[src/rtl/prng_rnd_gearbox.sv]
// prng_rnd_gearbox: packs RATIO consecutive IN_W-bit randomness words into one
// OUT_W-bit word for masked-gadget randomness inputs. The first accepted word
// of a group lands in the LSBs. out_rnd comes straight from buffer flops so
// that downstream gadgets never see combinational glitches.
module prng_rnd_gearbox #(
    parameter int IN_W  = 32,
    parameter int RATIO = 4,
    localparam int OUT_W = IN_W * RATIO,
    localparam int CW    = $clog2(RATIO + 1)
) (
    input  logic             clk,
    input  logic             rst,
    input  logic             flush,
    input  logic             in_valid,
    output logic             in_ready,
    input  logic [IN_W-1:0]  in_rnd,
    output logic             out_valid,
    input  logic             out_ready,
    output logic [OUT_W-1:0] out_rnd,
    output logic [CW-1:0]    level
);

    localparam logic [CW-1:0] FULL_CNT = CW'(RATIO);

    logic [CW-1:0]   cnt_q;
    logic [CW-1:0]   cnt_d;
    logic [CW-1:0]   wr_idx;
    logic            full;
    logic            in_xfer;
    logic            out_xfer;
    logic [IN_W-1:0] slot_q [RATIO];
    logic [IN_W-1:0] slot_d [RATIO];

    // Handshake decode; in_ready is the only input-to-output combinational path.
    // It is also held low while rst is high so nothing is accepted during reset.
    always_comb begin
        full      = (cnt_q == FULL_CNT);
        in_ready  = !rst && !flush && ((cnt_q < FULL_CNT) || out_ready);
        in_xfer   = in_valid && in_ready;
        out_xfer  = full && out_ready;
        // A simultaneous drain and fill restarts the group at slot 0.
        wr_idx    = out_xfer ? '0 : cnt_q;
        out_valid = full;
        level     = cnt_q;
    end

    // Next-count: flush wins, then combined transfer, then single transfers.
    always_comb begin
        cnt_d = cnt_q;
        if (flush) begin
            cnt_d = '0;
        end else if (in_xfer && out_xfer) begin
            cnt_d = CW'(1);
        end else if (in_xfer) begin
            cnt_d = cnt_q + CW'(1);
        end else if (out_xfer) begin
            cnt_d = '0;
        end
    end

    // Occupancy counter register.
    always_ff @(posedge clk or posedge rst) begin
        if (rst) begin
            cnt_q <= '0;
        end else begin
            cnt_q <= cnt_d;
        end
    end

    genvar gi;
    generate
        for (gi = 0; gi < RATIO; gi++) begin : g_slot
            // Slot load: only the addressed slot captures an accepted word;
            // stale slots keep their contents since they are never exposed.
            always_comb begin
                slot_d[gi] = slot_q[gi];
                if (in_xfer && (wr_idx == CW'(gi))) begin
                    slot_d[gi] = in_rnd;
                end
            end

            // Slot register, cleared only by reset.
            always_ff @(posedge clk or posedge rst) begin
                if (rst) begin
                    slot_q[gi] <= '0;
                end else begin
                    slot_q[gi] <= slot_d[gi];
                end
            end

            assign out_rnd[gi*IN_W +: IN_W] = slot_q[gi];
        end
    endgenerate

endmodule

[config.mk]
export PLATFORM = asap7
export DESIGN_NAME = prng_rnd_gearbox
export DESIGN_NICKNAME = d
export VERILOG_FILES = /design/src/rtl/prng_rnd_gearbox.sv
export SDC_FILE = /design/constraint.sdc
export NUM_CORES = 1
export LEC_CHECK = 0
export ABC_AREA = 1
export BUFFER_PORTS_ARGS = -buffer_cell BUFx4_ASAP7_75t_R
export CORE_MARGIN = 1
export CORE_UTILIZATION = 56
export CORNER = BC
export DETAILED_ROUTE_END_ITERATION = 7
export HOLD_SLACK_MARGIN = 10.0
export PLACE_DENSITY = 0.83
export SYNTH_ARGS = -nofsm -noshare
export SYNTH_HDL_FRONTEND = slang
export SYNTH_SLANG_ARGS = --single-unit
[constraint.sdc]
# times in ps, capacitances in fF
create_clock -name clk -period 414 [get_ports clk]
set_input_delay 82.8 -clock clk [delete_from_list [all_inputs] [get_ports clk]]
set_output_delay 82.8 -clock clk [all_outputs]
set_load 2 [all_outputs]
* After elaboration in Yosys (flattened, before gate mapping)
Index checks and enable logic that the tools add are counted.
Word-level totals: flip-flop bits (word level) 131, bits of input ports 37, output and inout bits 133, logic and storage cells 28
Cells by class: add/sub/neg operators 1, order comparisons 1, eq/ne operators 4, mux-type cells 4, reduce and logical (&&, ||, !) cells 13
Operator list (number):
- two-way mux 3 bit | 4
- logical AND 1 bit | 9
- equality test 3 x 2 -> 1 bit, second input constant | 2
- adder 3 x 1 -> 3 bit, second input constant | 1
- equality test 3 x 1 -> 1 bit, second input constant | 1
- equality test 3 bit, second input constant | 1
- zero test 3 bit | 1
- < comparator 3 bit, second input constant | 1
- zero test 1 bit | 2
- logical OR 1 bit | 1

* Depth between registers and ports, before layout
Gate-level depths: netlist of the first run.
word-level depth 7, mapped depth 9

* Worst setup path before layout of the first run
No wires, ideal clock.
kind input to register, start input port flush, end register slot_q, in the netlist out_rnd[32], data arrival time 195.9 ps, slack 203.1 ps, cell stages on the path 7, cells stage by stage NOR2x1 -> INVx1 -> NOR2x2 -> NAND3x1 -> BUFx2 -> OAI21x1 -> NAND2x1
Between the ends: cells in the longest elaborated chain, start to end 5
Ends and longest elaborated chain:
- start, declared | RTL line 13 | input logic flush,
- zero test 1 bit | RTL line 38 | in_ready = !rst && !flush && ((cnt_q < FULL_CNT) || out_ready);
- logical AND 1 bit (2 in series) | RTL line 38
- net in_ready | RTL line 15 | output logic in_ready,
- logical AND 1 bit | RTL line 39 | in_xfer = in_valid && in_ready;
- logical AND 1 bit | RTL line 77 | if (in_xfer && (wr_idx == CW'(gi))) begin
- end signal, assigned by index | RTL line 87 | slot_q[gi] <= slot_d[gi];
- end, declared | RTL line 31 | logic [IN_W-1:0] slot_q [RATIO];
The timed path passes the listed nets, and every way through them passes these cells. A chain may end at the register's enable or synchronous reset.

* Worst setup path after layout of the first run
start register cnt_q[2], in the netlist level[2], end output port in_ready
Between the ends: cells in the longest elaborated chain, start to end 3
Ends and longest elaborated chain:
- start, declared | RTL line 25 | logic [CW-1:0] cnt_q;
- start signal, assigned | RTL line 66 | cnt_q <= cnt_d;
- < comparator 3 bit | RTL line 38
- logical OR 1 bit | RTL line 38
- logical AND 1 bit | RTL line 38
- end, declared | RTL line 15
No other way between the ends.

==> summary.txt, run 1 <==
Outcome
  – Outcome: completed

Power and ir drop
  – P per Cell Area: 11100 mW/mm²
  – P_leak: 0.0678 µW
  – Max VDD drop: between 3 and 4 mV

Timing
  – # setup viols final: 0
  – Crit path time final: 328 ps
  – Final Cycle Share: between 70 and 80%
  – Final hold slack: ~37 ps
  – RSZ-0062 raised after global routing: false
  – Fin. max-slew vios: 0
  – Setup Skew: 6.89 ps
  – Slew HR: a little over two fifths
  – Max Fclk: about 3000 MHz
  – Worst Tran Pin Value: 187 ps
  – Setup TNS: 0 ps
  – Final Hold Viols: 0

Setup path
  – Reg2reg start: level[2]$_DFF_PP0_
  – WP data required: roughly 330 ps
  – Critical path arrival: 246 ps
  – Crit path cell chain: BUFx3, NOR2x1, NOR2x2, BUFx4
  – Largest stage delay, worst path: approximately 55 ps
  – Startpoint type of the worst setup path: register
  – CP Buf/Inv Count: 2
  – CP Capture Type: output port
  – CP delay by family, top: buffers and inverters
  – Crit. Startpoint: level[2]$_DFF_PP0_
  – Flop2flop setup slack: about 96 ps
  – Slowest cell on crit path: BUFx3
  – CP Max Fanout: 35
  – FF-to-FF End: out_rnd[18]$_DFFE_PP0P_
  – Reg2Reg Depth: 8
  – Critical path class: register to output port

Cells and area
  – Multi-input logic area: about 43 µm²
  – Post-route cell area: between 100 and 150 µm²
  – Register Area: slightly below 50 µm²
  – Share of cells above drive strength 1: between 20% and 30%
  – P&R area growth vs syn: 27.3%
  – Fillcell total: approximately 950
  – Final nets: about 1100
  – Non-Filler Instances: about 1200
  – Ant. Diodes: 0

Clock tree
  – Clk slew on worst S/H paths: approximately 11 ps
  – # resized after CTS: 0
  – CTS Buffer Depth: 2
  – Total CTS buffers: 17
  – CTS H-tree depth: 4
  – CTS tree: done
  – Clk sinks: between 100 and 150
  – Clock Root Buffer: BUFx4
  – Postcts setup bufs: 0
  – Cts hold-fix bufs: 0
  – Latest clock arrival within the worst-skew pair: 64 ps

Global routing
  – First-pass GRT wire length: between 3000 and 4000 µm
  – Vias in the first global route: roughly 7000
  – Grt total ovfl: 0
  – Tot GR Track Use: a little under an eighth
  – Largest net degree at the start of global routing: around 70

Drt
  – 1st-iter DRT viols: 167
  – Vias: between 7000 and 8000
  – DRC viols: 0
  – Vias/cell: around 6.5
  – Pre-antenna DRT Iters: 6
  – Post-route ant nets: 0
  – Drt wl/cell: approximately 2.0 µm
  – WL final: around 2300 µm

Synthesis
  – Sequential area share after synthesis: approximately 48%
  – Mapped Area: between 100 and 150 µm²
  – Mapped Cells: approximately 760
  – Post-synth cell types: 24
  – Warnings, synthesis: 1
  – Mean area per synthesized cell: ~0.14 µm²
  – Synthesis-stage register bit count: 131
  – Top-area cell type share of the netlist area: roughly 48%
  – Post-synth top area cell: DFFASRHQNx1
  – Synth top area cells: DFFASRHQNx1 (48%), NAND2x1 (16%), NAND3x1 (10%)

Floorplanning
  – Core Area: 184 µm²
  – Initial Utilization: 56.7%
  – Die area: approximately 240 µm²
  – # rows: 50
  – Die W: 15.6 µm
  – Die Y: ~16 µm
  – Io pins: 170

Placement
  – Port bufs: 169
  – Placer Congestion: 0.559
  – Dpl hpwl: ~1600 µm
  – Dpl cell area: about 130 µm²
  – # placed instances: 1123

Hold path
  – HP Class: primary input to register
  – Hold path start: flush
  – Hold Path Stages: 2
  – Hold EP: level[0]$_DFF_PP0_

Run
  – Max-Cap Viols: 0
cells in the mapped netlist (all sizes together):
cell,instances
OR2,1
NOR2,9
OA21,1
XOR2,1
AND3,1
AOI21,1
AO21,3
BUF,46
NAND3,67
TIEHI,1
NAND2,196
DFFASRHQN,131
AND2,1
OAI21,64
OR3,65
INV,171
worst reg2reg max path, stage by stage, from the launching register on:
cell	delay (ps)
DFFASRHQNx1	52
INVx5	33
NAND2x2	17
NAND3x2	50
INVx2	28
NAND2x1	51
BUFx6f	36
NAND2x1	20
NAND2x1	11
placed cells by master (no fill, tap or decap), types with 2 or more instances in the layout:
cell type / n
OR3x1: 65
AO21x1: 3
BUFx10: 16
INVx2: 2
BUFx4: 170
BUFx12: 2
NAND2x1: 195
INVx1: 167
BUFx3: 7
OAI21x1: 64
BUFx8: 4
NAND3x1: 66
TIEHIx1: 131
BUFx6f: 4
DFFASRHQNx1: 131
NOR2x1: 6
INVx4: 2
INVx3: 6
NOR2x2: 3
metrics by stage:
stage          power [µW]  utilization [%]  setup WS (ps)
6_report             1470             72.2           85.6
5_1_grt              1510             72.2           76.5
4_1_cts              1470             72.2           83.2
3_5_place_dp          967             69.4           91.1
3_3_place_gp          962             69.4           96.7
2_1_floorplan         772                -           87.3
metal layers:
metal  track usage, %  vias up  wire length [µm]
M2               25.8     4084               775
M3               23.2      583              1120
M1                  -     2705                 -
M5               3.45        0                90
M7                  0        -                 0
M4               4.94      110               311
M6                  0        0                 0
sequential cells by signal, indices dropped and copies added, names as in the netlist:
| signal | flops |
|---|---|
| out_rnd | 128 |
| level | 3 |
worst max path at each step:
| stage | to | slack [ps] | cells past startpoint |
|---|---|---|---|
| after global routing | in_ready | 76 | 4 |
| after floorplan | level[0]$_DFF_PP0_ | 87 | 1 |
| after detailed placement | out_rnd[20]$_DFFE_PP0P_ | 91 | 9 |
| after CTS | in_ready | 83 | 4 |
| final | in_ready | 86 | 4 |
| after global placement | out_rnd[20]$_DFFE_PP0P_ | 97 | 9 |
power by group:
group	internal, µW	switching (µW)
Sequential	466	25.2
Combinational	217	251
Clock	315	194
kinds of logic after synthesis:
group                  share of synthesized area (%)
other                                         0.0420
flip-flops                                      47.7
AO/OA/AOI/OAI                                   7.63
buffers and inverters                           10.9
XOR/XNOR                                       0.154
AND/OR/NAND/NOR                                 33.6
layout make-up:
| type | instances | share of cell area, % |
|---|---|---|
| well taps | 100 | 2.20 |
| clock buffers | 24 | 3.47 |
| multi-input cells | 410 | 32.5 |
| tie cells | 131 | 4.32 |
| flip-flops and latches | 131 | 37.5 |
| inverters | 171 | 5.73 |
| repair buffers | 180 | 13.9 |
| clock inverters | 7 | 0.407 |
No activity file was read; power rests on OpenSTA's default activity.
==> run 2: changes to the inputs <==
--- a/config.mk
+++ b/config.mk
@@ -5,10 +5,10 @@
 export SDC_FILE = /design/constraint.sdc
 export NUM_CORES = 1
 export LEC_CHECK = 0
-export ABC_AREA = 1
+export ABC_AREA = 0
 export BUFFER_PORTS_ARGS = -buffer_cell BUFx4_ASAP7_75t_R
 export CORE_MARGIN = 1
-export CORE_UTILIZATION = 56
+export CORE_UTILIZATION = 54
 export CORNER = BC
 export DETAILED_ROUTE_END_ITERATION = 7
 export HOLD_SLACK_MARGIN = 10.0
==> constraint.sdc (replaced) <==
# times in ps, capacitances in fF
create_clock -name clk -period 345 [get_ports clk]
set_input_delay 69 -clock clk [delete_from_list [all_inputs] [get_ports clk]]
set_output_delay 69 -clock clk [all_outputs]
set_load 2 [all_outputs]
==> run 2 against run 1 <==
Net effect:
- total power grew 16%
- register-to-register slack gained 28 ps
- worst hold slack lost 14 ps
- critical endpoint unchanged
==> summary.txt, run 2 <==
Drt
  – Post-route ant nets: 0
  – Pre-antenna DRT Iters: 4
  – WL final: ~1700 µm
  – 1st-iter DRT viols: 138
  – Vias: between 5000 and 6000
  – DRC viols: 0
  – Vias/cell: ~6.0
  – Drt wl/cell: 1.78 µm

Clock tree
  – CTS H-tree depth: 4
  – Clock Root Buffer: BUFx4
  – Postcts setup bufs: 0
  – Clk sinks: 131
  – Latest clock arrival within the worst-skew pair: between 50 and 60 ps
  – Clk slew on worst S/H paths: roughly 10 ps
  – Total CTS buffers: 17
  – # resized after CTS: 0
  – Cts hold-fix bufs: 0
  – CTS Buffer Depth: 2
  – CTS tree: done

Timing
  – # setup viols final: 0
  – Final Hold Viols: 0
  – Setup TNS: 0 ps
  – Final Cycle Share: 70.3%
  – Setup Skew: a little over 3 ps
  – Crit path time final: 243 ps
  – Fin. max-slew vios: 0
  – Worst Tran Pin Value: 209 ps
  – Post-route setup slack: a little over 100 ps
  – Max Fclk: a little over 4000 MHz
  – RSZ-0062 raised after global routing: false
  – Slew HR: between 30% and 40%

Cells and area
  – Multi-input logic area: around 26 µm²
  – Final nets: between 900 and 1000
  – Max reg flops: between 100 and 150
  – Commonest non-fill, non-tap cell in the layout: BUFx4
  – Post-route cell area: 114 µm²
  – P&R area growth vs syn: 32.7%
  – Share of cells above drive strength 1: 39.5%
  – Fillcell total: 772
  – Ant. Diodes: 0
  – Register Area: about 50 µm²
  – Commonest non-fill, non-tap cells in the layout: BUFx4 (170), INVx1 (132), DFFASRHQNx1 (131), TIEHIx1 (131), NAND2x1 (130)

Global routing
  – Vias in the first global route: 5673
  – Grt total ovfl: 0
  – Tot GR Track Use: 10.2%
  – First-pass GRT wire length: 2780 µm
  – Largest net degree at the start of global routing: around 110

Synthesis
  – Top FF cell, synth: DFFASRHQNx1
  – Mean area per synthesized cell: about 0.15 µm²
  – Sequential area share after synthesis: 57.8%
  – Post-synthesis xor/xnor area fraction: less than 1%
  – Count leader, synth: INVx1
  – Compound-Gate Fraction of Synth Area: around 16%
  – Synthesis-stage register bit count: about 130
  – Mapped Area: approximately 86 µm²
  – Simple-gate portion of the synthesized area: 14.8%
  – Largest family of logic cells by synthesized area: compound AO/OA/AOI/OAI gates
  – Post-synth cell types: 21
  – Post-synth top area cell: DFFASRHQNx1
  – Synth top area cells: DFFASRHQNx1 (58%), OA21x2 (15%), NAND2x1 (13%)
  – Ys async rst share: 100%
  – Mapped Cells: 570
  – Top-area cell type share of the netlist area: around 58%
  – Warnings, synthesis: 1
  – Top post-synthesis cells by count: INVx1 (133), DFFASRHQNx1 (131), NAND2x1 (130)
  – Adder-cell share of the synthesized area: 0%

Power and ir drop
  – Max VDD drop: between 4 and 5 mV
  – P_leak: 0.0719 µW
  – Power Total: 1700 µW
  – Part of the power in registers: 39.4%
  – Sw Ratio: approximately 25%
  – P per Cell Area: roughly 15000 mW/mm²
  – Cell-internal power: 1270 µW
  – Clock share of power: between 30% and 40%
  – Logic pwr share: roughly a quarter
  – Switch Pwr: around 430 µW

Floorplanning
  – Core Area: 156 µm²
  – Die area: 213 µm²
  – Die W: about 15 µm
  – Initial Utilization: 54.9%
  – Io pins: 170
  – Die Y: 14.6 µm
  – # rows: between 40 and 50

Setup path
  – CP Max Fanout: 5
  – Flop2flop setup slack: 123 ps
  – WP data required: 276 ps
  – Critical path class: register to output port
  – CP Capture Type: output port
  – Critical path arrival: around 170 ps
  – Startpoint type of the worst setup path: register

Placement
  – Dpl hpwl: 1230 µm
  – Port bufs: between 150 and 200
  – DP Worst Slack: approximately 88 ps
  – Dpl cell area: between 100 and 150 µm²
  – Placer Congestion: 0.583

Outcome
  – Outcome: completed

Run
  – Max-Cap Viols: 0

Hold path
  – HP Class: primary input to asynchronous set/reset pin
==> run 2: cells by family after synthesis <==
| logic type | after synthesis |
|---|---|
| flops | 131 |
| other cells | 1 |
| xor+xnor | 1 |
| buf+inv | 163 |
| compound gates | 131 |
| simple gates | 143 |
==> run 2: per-layer routing <==
metal	up-vias	GRT usage, %	wire length, µm
M3	461	19.7	837
M6	0	0	0
M1	2168	-	-
M7	-	0	0
M5	0	3.80	86
M4	106	4.58	212
M2	3135	22.3	596
==> run 2: critical path, stage by stage, from the launching register on <==
cell and delay [ps]:
DFFASRHQNx1 57, NOR2x1 21, NOR2x1 13, BUFx4 21
==> run 2: worst paths after layout <==
kind | startpoint | to | cells after the start
worst max-delay path | level[2]$_DFF_PP0_ | in_ready | 3
worst min-delay path | rst | level[1]$_DFF_PP0_ | 2
worst max register to register | level[2]$_DFF_PP0_ | out_rnd[64]$_DFFE_PP0P_ | 5
worst min register to register | out_rnd[78]$_DFFE_PP0P_ | out_rnd[78]$_DFFE_PP0P_ | 2
max in group asynchronous | rst | out_rnd[80]$_DFFE_PP0P_ | 3
min in group clk | in_rnd[24] | out_rnd[56]$_DFFE_PP0P_ | 2
==> run 2: power by group through the flow <==
stage / Combinational (µW) / Clock [µW] / Sequential (µW)
global route: 417 / 658 / 675
floorplan: 232 / 0 / 676
finish: 399 / 633 / 672
global placement: 394 / 0 / 679
detailed placement: 399 / 0 / 680
CTS: 401 / 640 / 671
==> run 2: layout make-up <==
class | count | share of cell area, %
Clock buffer | 30 | 4.71
Tap cell | 92 | 2.35
Multi-Input combinational cell | 275 | 23.1
Inverter | 135 | 5.23
Tie cell | 131 | 5.03
Timing Repair Buffer | 176 | 15.9
Clock inverter | 1 | 0.0640
Sequential cell | 131 | 43.6
==> run 2: stage by stage <==
step,hold WS [ps],instances,utilization (%)
2_1_floorplan,46.6,700,-
3_3_place_gp,47.8,940,69.4
3_5_place_dp,47.8,940,69.4
4_1_cts,21.8,971,72.9
5_1_grt,20.2,971,72.9
6_report,22.3,971,72.9
